The PDK used here is IHP SG13G2 with a modified .lib file: the timing, capacitance and power values were changed, while the .lef, .gds and wire RC files are unchanged. All results below are for the modified .lib, and differ from what the original PDK gives.

**config.mk**
```make
export PLATFORM = ihp-sg13g2
export DESIGN_NAME = door_step_timer
export DESIGN_NICKNAME = d
export VERILOG_FILES = /design/src/rtl/door_step_timer.sv
export SDC_FILE = /design/constraint.sdc
export NUM_CORES = 1
export LEC_CHECK = 0
export BUFFER_PORTS_ARGS = -buffer_cell sg13g2_buf_1
export CAP_MARGIN = 20
export CORE_AREA = 18 18 81 84
export DETAILED_ROUTE_END_ITERATION = 12
export DIE_AREA = 0 0 99 102
export LIB_FILES = /design/modified/sg13g2_stdcell_typ_1p20V_25C.lib
export PLACE_DENSITY_LB_ADDON = 0.1
export SETUP_SLACK_MARGIN = 0.3
export SLEW_MARGIN = 5
export SYNTH_ARGS = -nofsm -noshare
export SYNTH_HDL_FRONTEND = slang
export SYNTH_SLANG_ARGS = --single-unit
export TNS_END_PERCENT = 1
```
**constraint.sdc**
```tcl
create_clock -name clk2m -period 0.8 [get_ports clk2m]
set_input_delay 0.12 -clock clk2m [delete_from_list [all_inputs] [get_ports clk2m]]
set_output_delay 0.12 -clock clk2m [all_outputs]
set_load 0.01 [all_outputs]
```
**src/rtl/door_step_timer.sv**
```systemverilog
// Step prescaler and end-stop stall counter for the door plant.
// Prescaler wraps to zero on its terminal count; stall counter saturates.
module door_step_timer #(
  parameter int STEP_DIV     = 4,
  parameter int STALL_CYCLES = 8
) (
  input  logic clk2m,
  input  logic rst_n,
  input  logic i_presc_clr,
  input  logic i_presc_en,
  input  logic i_stall_clr,
  input  logic i_stall_en,
  output logic o_presc_term,
  output logic o_stall
);
  localparam int PW = (STEP_DIV > 1) ? $clog2(STEP_DIV) : 1;
  localparam int SW = $clog2(STALL_CYCLES + 1);
  localparam logic [PW-1:0] PRESC_LAST = PW'(STEP_DIV - 1);
  localparam logic [SW-1:0] STALL_MAX  = SW'(STALL_CYCLES);

  logic [PW-1:0] r_presc;
  logic [SW-1:0] r_stall_cnt;

  assign o_presc_term = (r_presc == PRESC_LAST);
  assign o_stall      = (r_stall_cnt == STALL_MAX);

  // Prescaler: clear wins over enable; the terminal count is the step cycle
  always_ff @(posedge clk2m or negedge rst_n) begin
    if (!rst_n)              r_presc <= '0;
    else if (i_presc_clr)    r_presc <= '0;
    else if (i_presc_en)     r_presc <= o_presc_term ? '0 : r_presc + 1'b1;
  end

  // Stall counter: counts pushing cycles, holds once stall is reached
  always_ff @(posedge clk2m or negedge rst_n) begin
    if (!rst_n)                        r_stall_cnt <= '0;
    else if (i_stall_clr)              r_stall_cnt <= '0;
    else if (i_stall_en && !o_stall)   r_stall_cnt <= r_stall_cnt + 1'b1;
  end

endmodule

```
**ihp-sg13g2_excerpts/config.mk**
```make
# Excerpt of ihp-sg13g2/config.mk
# The design's config.mk overrides what is set with ?=.
export DONT_USE_CELLS += \
sg13g2_lgcp_1 \
sg13g2_sighold \
sg13g2_slgcp_1 \
sg13g2_dfrbp_2
export IO_PLACER_V ?= Metal2
export IO_PLACER_H ?= Metal3
export CORE_MARGIN ?= 17.5
export PLACE_DENSITY ?= 0.65
export MIN_ROUTING_LAYER    ?= Metal2
export MAX_ROUTING_LAYER    ?= Metal5
```
**ihp-sg13g2_excerpts/tech.lef**
```lef
# Excerpt of ihp-sg13g2/lef/sg13g2_tech.lef
LAYER Metal1
  TYPE ROUTING ;
  DIRECTION HORIZONTAL ;
  PITCH 0.42 ;
  WIDTH 0.16 ;
END Metal1
LAYER Metal2
  TYPE ROUTING ;
  DIRECTION VERTICAL ;
  PITCH 0.48 ;
  WIDTH 0.20 ;
END Metal2
LAYER Metal3
  TYPE ROUTING ;
  DIRECTION HORIZONTAL ;
  PITCH 0.42 ;
  WIDTH 0.20 ;
END Metal3
LAYER Metal4
  TYPE ROUTING ;
  DIRECTION VERTICAL ;
  PITCH 0.48 ;
  WIDTH 0.20 ;
END Metal4
LAYER Metal5
  TYPE ROUTING ;
  DIRECTION HORIZONTAL ;
  PITCH 0.42 ;
  WIDTH 0.20 ;
END Metal5
# Excerpt of ihp-sg13g2/lef/sg13g2_stdcell.lef
SITE CoreSite
  CLASS CORE ;
  SIZE 0.48 BY 3.78 ;
END CoreSite
```
**ihp-sg13g2_excerpts/setRC.tcl**
```tcl
# Excerpt of ihp-sg13g2/setRC.tcl
# kohm/um and pF/um, for estimates until the routed wires are extracted.
set_layer_rc -layer Metal2 -resistance 2.53519E-03 -capacitance 1.69121E-04
set_layer_rc -layer Metal3 -resistance 1.54329E-03 -capacitance 1.82832E-04
set_layer_rc -layer Metal4 -resistance 6.31424E-04 -capacitance 1.66454E-04
set_layer_rc -layer Metal5 -resistance 6.84051E-04 -capacitance 8.57431E-05
set_wire_rc -signal -resistance 2.07259E-03 -capacitance 1.73072E-04
set_wire_rc -clock -resistance 2.48603E-03 -capacitance 1.44812E-04
```
**ihp-sg13g2_excerpts/modified/cells.lib**
```liberty
/* Modified .lib (not the original IHP SG13G2 values) */
/* Excerpt of the modified library that the flow read. Cells: for some kinds of gate, the type with
   the most instances after synthesis of the first run. It also covers part of the worst setup path
   after layout of the first run. Some of that path's arcs have their delay table, with only the
   index points near the path's slews and loads. The other tables are samples, cut to their first
   index points. Everything else is left out. */
/* /design/modified/sg13g2_stdcell_typ_1p20V_25C.lib (modified) */
library (sg13g2_stdcell_typ_1p20V_25C) {
  delay_model : table_lookup;
  capacitive_load_unit (1,pf);
  leakage_power_unit : "1pW";
  time_unit : "1ns";
  voltage_unit : "1V";
  nom_voltage : 1.2;
  power_lut_template (POWER_7x7ds1) {
    variable_1 : input_transition_time;
    variable_2 : total_output_net_capacitance;
  }
  lu_table_template (TIMING_DELAY_7x7ds1) {
    variable_1 : input_net_transition;
    variable_2 : total_output_net_capacitance;
  }
  power_lut_template (passive_POWER_7x1ds1) {
    variable_1 : input_transition_time;
  }
  cell (sg13g2_a21oi_1) {
    area : 9.072;
    cell_leakage_power : 109.898;
    pin (Y) {
      direction : "output";
      function : "!((A1*A2)+B1)";
      max_capacitance : 0.3;
      timing () {
        related_pin : "A1";
        timing_sense : negative_unate;
        timing_type : combinational;
        cell_rise (TIMING_DELAY_7x7ds1) {
          index_1 ("0.0186, 0.0966, 0.174");
          index_2 ("0.001, 0.0234, 0.039");
          values ( \
            "0.0520703, 0.19836, 0.298297", \
            "0.0806391, 0.23439, 0.334797", \
            "0.0962776, 0.264682, 0.366367" \
          );
        }
      }
    }
    pin (A1) {
      direction : "input";
      capacitance : 0.0036167;
    }
    pin (A2) {
      direction : "input";
      capacitance : 0.00365939;
    }
    pin (B1) {
      direction : "input";
      capacitance : 0.00345395;
    }
  }
  cell (sg13g2_and2_1) {
    area : 9.072;
    cell_leakage_power : 96.327;
    pin (X) {
      direction : "output";
      function : "(A*B)";
      max_capacitance : 0.3;
      timing () {
        related_pin : "A";
        timing_sense : positive_unate;
        timing_type : combinational;
        cell_rise (TIMING_DELAY_7x7ds1) {
          index_1 ("0.0186, 0.0966");
          index_2 ("0.001, 0.0234");
          values ( \
            "0.0464082, 0.0945574", \
            "0.068941, 0.117772" \
          );
        }
      }
    }
    pin (A) {
      direction : "input";
      capacitance : 0.00249171;
    }
    pin (B) {
      direction : "input";
      capacitance : 0.0024854;
    }
  }
  cell (sg13g2_buf_2) {
    area : 9.072;
    pin (X) {
      direction : "output";
      function : "A";
      max_capacitance : 0.6;
      timing () {
        related_pin : "A";
        timing_sense : positive_unate;
        timing_type : combinational;
        cell_rise (TIMING_DELAY_7x7ds1) {
          index_1 ("0.0186, 0.0966, 0.174");
          index_2 ("0.001, 0.0468, 0.078");
          values ( \
            "0.056629, 0.127464, 0.171667", \
            "0.0944435, 0.16637, 0.210524", \
            "0.11891, 0.192333, 0.236555" \
          );
        }
      }
    }
    pin (A) {
      direction : "input";
      capacitance : 0.00290738;
    }
  }
  cell (sg13g2_dfrbpq_1) {
    area : 48.9888;
    cell_leakage_power : 316.52;
    pin (Q) {
      direction : "output";
      function : "IQ";
      max_capacitance : 0.3;
    }
    pin (CLK) {
      direction : "input";
      capacitance : 0.00315744;
      internal_power () {
        rise_power (passive_POWER_7x1ds1) {
          index_1 ("0.0186, 0.0966, 0.174");
          values ( \
            "0.0110468, 0.0106605, 0.0106869" \
          );
        }
      }
    }
    pin (D) {
      direction : "input";
      capacitance : 0.00161837;
    }
    pin (RESET_B) {
      direction : "input";
      capacitance : 0.00579879;
    }
    ff (IQ,IQN) {
      clear : "RESET_B'";
      clocked_on : "CLK";
      next_state : "D";
    }
  }
  cell (sg13g2_dfrbpq_2) {
    area : 50.8032;
    pin (Q) {
      direction : "output";
      function : "IQ";
      max_capacitance : 0.6;
      timing () {
        related_pin : "CLK";
        timing_sense : non_unate;
        timing_type : rising_edge;
        cell_fall (TIMING_DELAY_7x7ds1) {
          index_1 ("0.0186, 0.0966");
          index_2 ("0.001, 0.0468, 0.078");
          values ( \
            "0.123429, 0.169585, 0.195529", \
            "0.151236, 0.197339, 0.223311" \
          );
        }
      }
    }
    pin (CLK) {
      direction : "input";
      capacitance : 0.00316813;
    }
    pin (D) {
      direction : "input";
      capacitance : 0.00162254;
    }
    pin (RESET_B) {
      direction : "input";
      capacitance : 0.00584902;
    }
    ff (IQ,IQN) {
      clear : "RESET_B'";
      clocked_on : "CLK";
      next_state : "D";
    }
  }
  cell (sg13g2_inv_1) {
    area : 5.4432;
    cell_leakage_power : 55.4428;
    pin (Y) {
      direction : "output";
      function : "!(A)";
      max_capacitance : 0.3;
      timing () {
        related_pin : "A";
        timing_sense : negative_unate;
        timing_type : combinational;
        cell_rise (TIMING_DELAY_7x7ds1) {
          index_1 ("0.0186, 0.0966, 0.174");
          index_2 ("0.001, 0.0234");
          values ( \
            "0.0185082, 0.0764072", \
            "0.0358501, 0.114641", \
            "0.0445134, 0.144927" \
          );
        }
      }
    }
    pin (A) {
      direction : "input";
      capacitance : 0.0028101;
    }
  }
  cell (sg13g2_nand2_1) {
    area : 7.2576;
    cell_leakage_power : 41.4353;
    pin (Y) {
      direction : "output";
      function : "!(A*B)";
      max_capacitance : 0.3;
      timing () {
        related_pin : "A";
        timing_sense : negative_unate;
        timing_type : combinational;
        cell_rise (TIMING_DELAY_7x7ds1) {
          index_1 ("0.0186, 0.0966, 0.174");
          index_2 ("0.001, 0.0234");
          values ( \
            "0.0156754, 0.0599336", \
            "0.0301569, 0.089364", \
            "0.0373837, 0.112683" \
          );
        }
      }
    }
    pin (A) {
      direction : "input";
      capacitance : 0.00230874;
    }
    pin (B) {
      direction : "input";
      capacitance : 0.0023825;
    }
  }
  cell (sg13g2_nor2_1) {
    area : 7.2576;
    cell_leakage_power : 58.8757;
    pin (Y) {
      direction : "output";
      function : "!(A+B)";
      max_capacitance : 0.3;
      internal_power () {
        related_pin : "B";
        rise_power (POWER_7x7ds1) {
          index_1 ("0.0186, 0.0966");
          index_2 ("0.001, 0.0234");
          values ( \
            "0.00141704, 0.00168208", \
            "0.00136412, 0.0015214" \
          );
        }
      }
    }
    pin (A) {
      direction : "input";
      capacitance : 0.0026758;
    }
    pin (B) {
      direction : "input";
      capacitance : 0.00256877;
    }
  }
  cell (sg13g2_nor3_2) {
    area : 16.3296;
    pin (Y) {
      direction : "output";
      function : "!(A+B+C)";
      max_capacitance : 0.6;
      timing () {
        related_pin : "C";
        timing_sense : negative_unate;
        timing_type : combinational;
        cell_rise (TIMING_DELAY_7x7ds1) {
          index_1 ("0.0186, 0.0966");
          index_2 ("0.001, 0.0468");
          values ( \
            "0.0550945, 0.301696", \
            "0.0827376, 0.336578" \
          );
        }
      }
    }
    pin (A) {
      direction : "input";
      capacitance : 0.00506853;
    }
    pin (B) {
      direction : "input";
      capacitance : 0.00506158;
    }
    pin (C) {
      direction : "input";
      capacitance : 0.00490323;
    }
  }
  cell (sg13g2_o21ai_1) {
    area : 9.072;
    cell_leakage_power : 78.5168;
    pin (Y) {
      direction : "output";
      function : "!((A1+A2)*B1)";
      max_capacitance : 0.3;
      timing () {
        related_pin : "A1";
        timing_sense : negative_unate;
        timing_type : combinational;
        cell_rise (TIMING_DELAY_7x7ds1) {
          index_1 ("0.0186, 0.0966");
          index_2 ("0.001, 0.0234, 0.039");
          values ( \
            "0.0614942, 0.205737, 0.304505", \
            "0.0877204, 0.235549, 0.334578" \
          );
        }
      }
    }
    pin (A1) {
      direction : "input";
      capacitance : 0.00384357;
    }
    pin (A2) {
      direction : "input";
      capacitance : 0.00380828;
    }
    pin (B1) {
      direction : "input";
      capacitance : 0.00365898;
    }
  }
  cell (sg13g2_or2_1) {
    area : 9.072;
    cell_leakage_power : 93.0649;
    pin (X) {
      direction : "output";
      function : "(A+B)";
      max_capacitance : 0.3;
      timing () {
        related_pin : "B";
        timing_sense : positive_unate;
        timing_type : combinational;
        cell_fall (TIMING_DELAY_7x7ds1) {
          index_1 ("0.0186, 0.0966");
          index_2 ("0.001, 0.0234");
          values ( \
            "0.0765545, 0.134208", \
            "0.105, 0.163423" \
          );
        }
      }
    }
    pin (A) {
      direction : "input";
      capacitance : 0.00207375;
    }
    pin (B) {
      direction : "input";
      capacitance : 0.00192958;
    }
  }
  cell (sg13g2_xor2_1) {
    area : 14.5152;
    cell_leakage_power : 171.88;
    pin (X) {
      direction : "output";
      function : "(A^B)";
      max_capacitance : 0.3;
      timing () {
        related_pin : "A";
        timing_sense : non_unate;
        timing_type : combinational;
        cell_rise (TIMING_DELAY_7x7ds1) {
          index_1 ("0.0186, 0.0966, 0.174");
          index_2 ("0.001, 0.0234");
          values ( \
            "0.0405211, 0.13156", \
            "0.0602643, 0.154399", \
            "0.0723465, 0.173625" \
          );
        }
      }
      internal_power () {
        related_pin : "B";
        rise_power (POWER_7x7ds1) {
          index_1 ("0.0186, 0.0966, 0.174");
          index_2 ("0.001, 0.0234, 0.039");
          values ( \
            "0.00467558, 0.00440008, 0.00425765", \
            "0.00421705, 0.00418052, 0.0040885", \
            "0.00411464, 0.00412857, 0.00406104" \
          );
        }
      }
    }
    pin (A) {
      direction : "input";
      capacitance : 0.00608999;
    }
    pin (B) {
      direction : "input";
      capacitance : 0.00544375;
    }
  }
}
```
The following results are with the modified .lib, not the original.
; The excerpt's cells in the synthesized netlist of the first run
[synth_cell_usage]
columns = cell_type, n, area_um2
row1 = dfrbpq_1, 6, 293.9
row2 = nor2_1, 5, 36.3
row3 = xor2_1, 3, 43.5
row4 = nand2_1, 2, 14.5
row5 = a21oi_1, 1, 9.1
row6 = and2_1, 1, 9.1
row7 = o21ai_1, 1, 9.1
row8 = or2_1, 1, 9.1
row9 = inv_1, 1, 5.4
row10 = other types (6), 7, 76.2
row11 = total, 28, 506.2

; Worst setup path after layout of the first run, arc by arc
; Extracted parasitics: loads include the wires, and delays are computed at the effective capacitance, not at the whole load.
[layout_launch]
path_type = reg-to-output
launch_clk_at_ns = 0.1432
[layout_arcs]
columns = cell_type, pins, edge_in_out, wire_delay_in_ns, input_slew_ns, fanout, output_load_pF, cell_delay_ns
row1 = dfrbpq_2, CLK->Q, rise->fall, 0.0000, 0.0393, 4, 0.0206, 0.1503
row2 = or2_1, B->X, fall->fall, 0.0003, 0.0327, 2, 0.0104, 0.1059
row3 = nor3_2, C->Y, fall->rise, 0.0001, 0.0429, 1, 0.0038, 0.0788
row4 = buf_2, A->X, rise->rise, 0.0000, 0.0753, 1, 0.0127, 0.1024
[layout_capture]
t_arrival_ns = 0.5811
required_ns = 0.6800
path_slack_ns = 0.0989

The following results are with the modified .lib, not the original.
==> results.md, run 1 <==
- ANT cells: 0
- Crit path capture type: primary output
- Clock sinks: 6
- Die area: around 0.010 mm^2
- PwrDens: between 900 and 1000 mW/mm^2
- Final Cycle Share: between 80% and 90%
- Mean Syn Cell Area: 18.1 um^2
- Post-Place Cell Area: between 500 and 600 um^2
- Post-Syn Instances: 28
- Critical Path Source: r_stall_cnt[1]
- Via/cell ratio: 5.34
- Crit Path Max Fanout: 4
- Slew Limit Fails: 0
- Rel. slew slack: between 90% and 100%
- DRT Wirelength: 860 um
- Drt first pass iters: 4
- Die Width: between 90 and 100 um
- Remaining routing DRC violations: 0
- GRT Total Usage: about 1.5%
- Std-Cell Core Area: 0.00401 mm^2
- Top cell type's share of synthesized area: 58.1%
- Max-cap violations: 0
- Min Tclk post-route: 701 ps
- Wire per inst: approximately 23 um
- Stages on worst setup path: 3
- Most frequent cells in the layout: buf_1 (6), nor2_1 (5), buf_2 (4), dfrbpq_1 (4), xor2_1 (3)
- Reg clk slew, reported paths: 40 ps
- Crit path largest cell delay: around 150 ps
- Critical path's slowest cell: dfrbpq_2
- Flop-to-flop setup slack: 300 ps
- Final setup violation count: 0
- Largest net degree at the start of global routing: 7
- Crit path DAT: 580 ps
- Reg2Reg Depth: 3
- Setup TNS: 0 ps
- CP Class: reg -> out
- Total congestion overflow: 0
- First-pass GRT wire length: approximately 1400 um
- Final #Nets: between 40 and 50
- Largest area contributor in the netlist: dfrbpq_1
- Leak: about 110 nW
- Net Count, Synth: 34
- Die Ht: 102 um
- Final Cell Area: about 600 um^2
- Fillers: 306
- Netlist Area Pre-Place: 506 um^2
- Layout area overhead: 17.9%
- Synth Register Bits: 6
- # rows: 17
- Crit path to: o_stall
- RR Startpoint: r_stall_cnt[1]
- Req. time, crit path: 680 ps
- Synth top area cells: dfrbpq_1 (58%), xor2_1 (8.6%), nor2_1 (7.2%)
- Initial antenna violation count: 0
- Iter 0 DRT Violations: 9
- Number of buffers created by CTS: 3
- Layout cell share with drive strength beyond 1: 18.4%
- Ys flop type: dfrbpq_1
- Starting density of the core: between 10% and 20%
- Type of origin of the critical path: flop
- Post-CTS Setup Inserts: 0
- Syn. warnings: 1
- H-Tree Level Count: 1
- Max-fanout violation count: 0
- CTS tree: built
- Critical path buffer and inverter count: 1
- Post-Route Skew: 0.940 ps
- VDD IR-drop max: 2.61 mV
- # Taps: 0
- Sequential element share of the synthesized area: slightly below 60%
- Final HPWL DP: between 700 and 800 um
- Synth cell types: 15
- Gpl congestion: 0.451
- Largest delay share family, worst path: simple AND/OR/NAND/NOR gates
- Final Hold Fails: 0
- Via Count: 203
- CTS Root Cell: buf_2
- Clock Path Buffers: 2
- Clock Latency Late Sink: 140 ps
- Status: finished clean
- # IOs: 8
- Vias in the first global route: 241
- CP cell instances: or2_1, nor3_2, buf_2
- I/O Buffers: 7
- RSZ-0062 raised after global routing: yes
- Most common cell after layout, fill and taps aside: buf_1
- Reg2Reg Capture Point: r_stall_cnt[0]
- Worst Tran Pin Value: 183 ps
- Achievable Freq: 1430 MHz
- Routed Antenna Nets: 0
- Hold crit path type: in -> reg
==> Yosys cell counts, drive strengths merged, types with 2 or more instances <==
library cell  instances
nor2                  5
xor2                  3
dfrbpq                6
xnor2                 2
nand2                 2
==> worst min-delay path by stage <==
stage                           start        endpoint  slack (ps)  cells past startpoint
final                     i_presc_clr      r_presc[1]         100                      2
after global routing      i_presc_clr      r_presc[1]         100                      2
after CTS                 i_presc_clr      r_presc[1]          90                      2
after detailed placement   r_presc[1]      r_presc[1]         240                      2
after global placement     r_presc[0]      r_presc[0]         240                      2
after floorplan           i_stall_clr  r_stall_cnt[0]         170                      1
==> registers in the layout, summed over array words and instances, names as in the netlist <==
name,cells
r_stall_cnt,4
r_presc,2
==> cell type report <==
cell class	instances	area [um^2]	share of cell area, %
clock buffer	3	27.2	4.56
inverter	1	5.44	0.912
sequential	6	298	49.8
multi-input combinational	21	214	35.9
timing repair buffer	7	52.6	8.81
==> layer usage <==
metal / track usage [%] / wire length (um) / up-vias
Metal5: 0 / 0 / -
Metal4: 0 / 0 / 0
Metal3: 3.01 / 432 / 0
Metal2: 2.82 / 427 / 88
Metal1: - / - / 115
==> power by group <==
group	internal (W)	switching, W
clock	0.0000493	0.0000681
combinational	0.0000119	0.0000184
sequential	0.000427	0.0000101
==> logic make-up after synthesis <==
family	synth area share [%]
AOI/OAI and AO/OA	3.58
and+or+nand+nor	22.9
DFF	58.1
xor gates and xnor gates	14.3
buffers and inverters	1.08
==> stage by stage <==
stage	instances	worst slack, ps	hold slack, ps	util [%]	total power (W)
floorplan	28	325	166	-	0.000454
global placement	35	234	241	14.1	0.000470
detailed placement	35	225	244	14.1	0.000471
CTS	38	84.0	95.0	14.9	0.000592
global route	38	47.5	98.3	14.9	0.000616
finish	38	98.9	102	14.9	0.000585
==> worst reg2reg max path: cells and delay by family, from the launching register on <==
kind / cells / stage delay (ps)
and+or+nand+nor: 1 / 110
DFF: 1 / 150
AOI/OAI and AO/OA: 2 / 150
==> timing repair <==
item / CTS / global route
hold buffers: 0 / 0
endpoints found under the setup margin: 3 / 5
gates resized for setup: 3 / 0
pin swaps: 1 / 0
(Power assumes the default switching activity.)
==> run 2: changes to the inputs <==
--- a/config.mk
+++ b/config.mk
@@ -11,7 +11,7 @@
 export DETAILED_ROUTE_END_ITERATION = 12
 export DIE_AREA = 0 0 99 102
 export LIB_FILES = /design/modified/sg13g2_stdcell_typ_1p20V_25C.lib
-export PLACE_DENSITY_LB_ADDON = 0.1
+export PLACE_DENSITY = 0.32
 export SETUP_SLACK_MARGIN = 0.3
 export SLEW_MARGIN = 5
 export SYNTH_ARGS = -nofsm -noshare
The following results are with the modified .lib, not the original.
==> results.md, run 2 (synthesized netlist as in run 1, its figures left out) <==
- Std-Cell Core Area: 0.00401 mm^2 (unchanged)
- CP Class: reg -> out (unchanged)
- Fillers: 298 (was 306)
- RSZ-0062 raised after global routing: yes (unchanged)
- CTS tree: built (unchanged)
- H-Tree Level Count: 1 (unchanged)
- Final Hold Fails: 0 (unchanged)
- Largest registers: r_stall_cnt: 4 flops, r_presc: 2 flops (unchanged)
- Max-fanout violation count: 0 (unchanged)
- Final #Nets: 47 (was 46)
- Via Count: 210 (was 203)
- Final Cycle Share: 86.7% (was 87.6%)
- Die Ht: 102 um (unchanged)
- Iter 0 DRT Violations: 8 (was 9)
- Slew Limit Fails: 0 (unchanged)
- Achievable Freq: 1440 MHz (was 1430 MHz)
- Hold crit path type: in -> reg (unchanged)
- # rows: 17 (unchanged)
- Critical Path Source: r_stall_cnt[2] (was r_stall_cnt[1])
- Crit path DAT: 570 ps (was 580 ps)
- Routed Antenna Nets: 0 (unchanged)
- # placed instances: 35 (unchanged)
- Initial antenna violation count: 0 (unchanged)
- Via/cell ratio: 5.38 (was 5.34)
- Clock Path Buffers: 2 (unchanged)
- Non-Filler Instances: 39 (was 38)
- Most common cell after layout, fill and taps aside: buf_1 (unchanged)
- # IOs: 8 (unchanged)
- Final setup violation count: 0 (unchanged)
- Most frequent cells in the layout: buf_1 (7), nor2_1 (5), buf_2 (4), dfrbpq_1 (4), xor2_1 (3) (was buf_1 (6), nor2_1 (5), buf_2 (4), dfrbpq_1 (4), xor2_1 (3))
- GRT Total Usage: 1.42% (was 1.47%)
- Power share of the combinational group: 5.4% (was 5.2%)
- I/O Buffers: 7 (unchanged)
- Final Cell Area: 604 um^2 (was 597 um^2)
- Clk pwr share: 20.8% (was 20.1%)
- Setup TNS: 0 ps (unchanged)
- CTS Root Cell: buf_2 (unchanged)
- Sequential power share: 73.8% (was 74.7%)
- Hold path start: i_presc_clr (unchanged)
- Min Tclk post-route: 694 ps (was 701 ps)
- Int Power: 0.000488 W (about the same)
- Status: finished clean (unchanged)
- Layout cell share with drive strength beyond 1: 17.9% (was 18.4%)
- RR Startpoint: r_stall_cnt[2] (was r_stall_cnt[1])
- Clock sinks: 6 (unchanged)
- Reg clk slew, reported paths: 50 ps (was 40 ps)
- Switching pwr: 0.000103 W (was 0.0000966 W)
- DRT Wirelength: 910 um (was 860 um)
- Crit Path Max Fanout: 3 (was 4)
- Remaining routing DRC violations: 0 (unchanged)
- Gpl congestion: 0.455 (was 0.451)
- Layout area overhead: 19.4% (was 17.9%)
- Wire per inst: 23.3 um (was 22.6 um)
- Post-Route Skew: 4.62 ps (was 0.940 ps)
- Clock Latency Late Sink: 150 ps (was 140 ps)
- First-pass GRT wire length: 1380 um (was 1450 um)
- ANT cells: 0 (unchanged)
- Die Width: 99 um (unchanged)
- Top reg by flops: r_stall_cnt (unchanged)
- Vias in the first global route: 218 (was 241)
- Die area: 0.0101 mm^2 (unchanged)
- Largest register FFs: 4 (unchanged)
- Max-cap violations: 0 (unchanged)
- VDD IR-drop max: 1.64 mV (was 2.61 mV)
- Crit path capture type: primary output (unchanged)
- PwrDens: 978 mW/mm^2 (was 979 mW/mm^2)
- Switch share: 17.4% (was 16.5%)
- Largest net degree at the start of global routing: 7 (unchanged)
- Type of origin of the critical path: flop (unchanged)
- Post-Place Cell Area: 564 um^2 (unchanged)
- Leak: 112 nW (about the same)
- Worst Tran Pin Value: 192 ps (was 183 ps)
- Starting density of the core: 12.6% (unchanged)
- Rel. slew slack: 92.3% (was 92.7%)
- # Taps: 0 (unchanged)
- Number of buffers created by CTS: 3 (unchanged)
- Drt first pass iters: 2 (was 4)
- Total congestion overflow: 0 (unchanged)
- Req. time, crit path: 680 ps (about the same)
run 2: changes by cell type in the layout (fill, tap and decap cells not counted):
cell   delta
buf_1     +1
run 2: worst paths after layout:
path | endpoint | slack (ps) | cells past startpoint
max | o_stall | 110 | 3
min | r_presc[1] | 110 | 2
max reg2reg | r_stall_cnt[0] | 240 | 4
min reg2reg | r_presc[0] | 250 | 2
max in group asynchronous | r_stall_cnt[1] | 530 | 1
min in group asynchronous | r_presc[0] | 250 | 1
run 2: final cells by class:
class | instances | area, um^2 | share of cell area (%)
flip-flops and latches | 6 | 298 | 49.2
clock buffers | 3 | 27.2 | 4.50
multi-input cells | 21 | 214 | 35.4
repair buffers | 8 | 59.9 | 9.91
inverters | 1 | 5.44 | 0.901
run 2: what timing repair did:
item | CTS | global route
setup buffers | 1 | 0
hold buffers | 0 | 0
endpoints found under the setup margin | 3 | 5
resized for setup | 3 | 0
pin swaps | 1 | 0
run 2: power groups by stage:
stage / registers [W] / clock network [W] / logic [W]
floorplan: 0.000438 / 0 / 0.0000165
global placement: 0.000440 / 0 / 0.0000315
detailed placement: 0.000440 / 0 / 0.0000315
CTS: 0.000436 / 0.000127 / 0.0000330
global route: 0.000437 / 0.000143 / 0.0000370
finish: 0.000436 / 0.000123 / 0.0000319
run 2: per-layer routing:
metal | global-route usage [%] | routed length, um
Metal2 | 2.68 | 418
Metal3 | 2.94 | 485
Metal4 | 0 | 6
Metal5 | 0 | 0
run 2: critical path, cell delays in order, from the launching register on:
cell and delay, ps:
dfrbpq_2 150, or2_1 110, nor3_2 80, buf_2 100
run 2: stage by stage:
stage | power, W | worst slack (ps) | hold slack, ps | utilization (%)
floorplan | 0.000454 | 325 | 166 | -
finish | 0.000591 | 106 | 106 | 15.1
detailed placement | 0.000472 | 226 | 247 | 14.1
CTS | 0.000597 | 94.9 | 105 | 15.1
global route | 0.000617 | 38.9 | 125 | 15.1
global placement | 0.000471 | 228 | 243 | 14.1
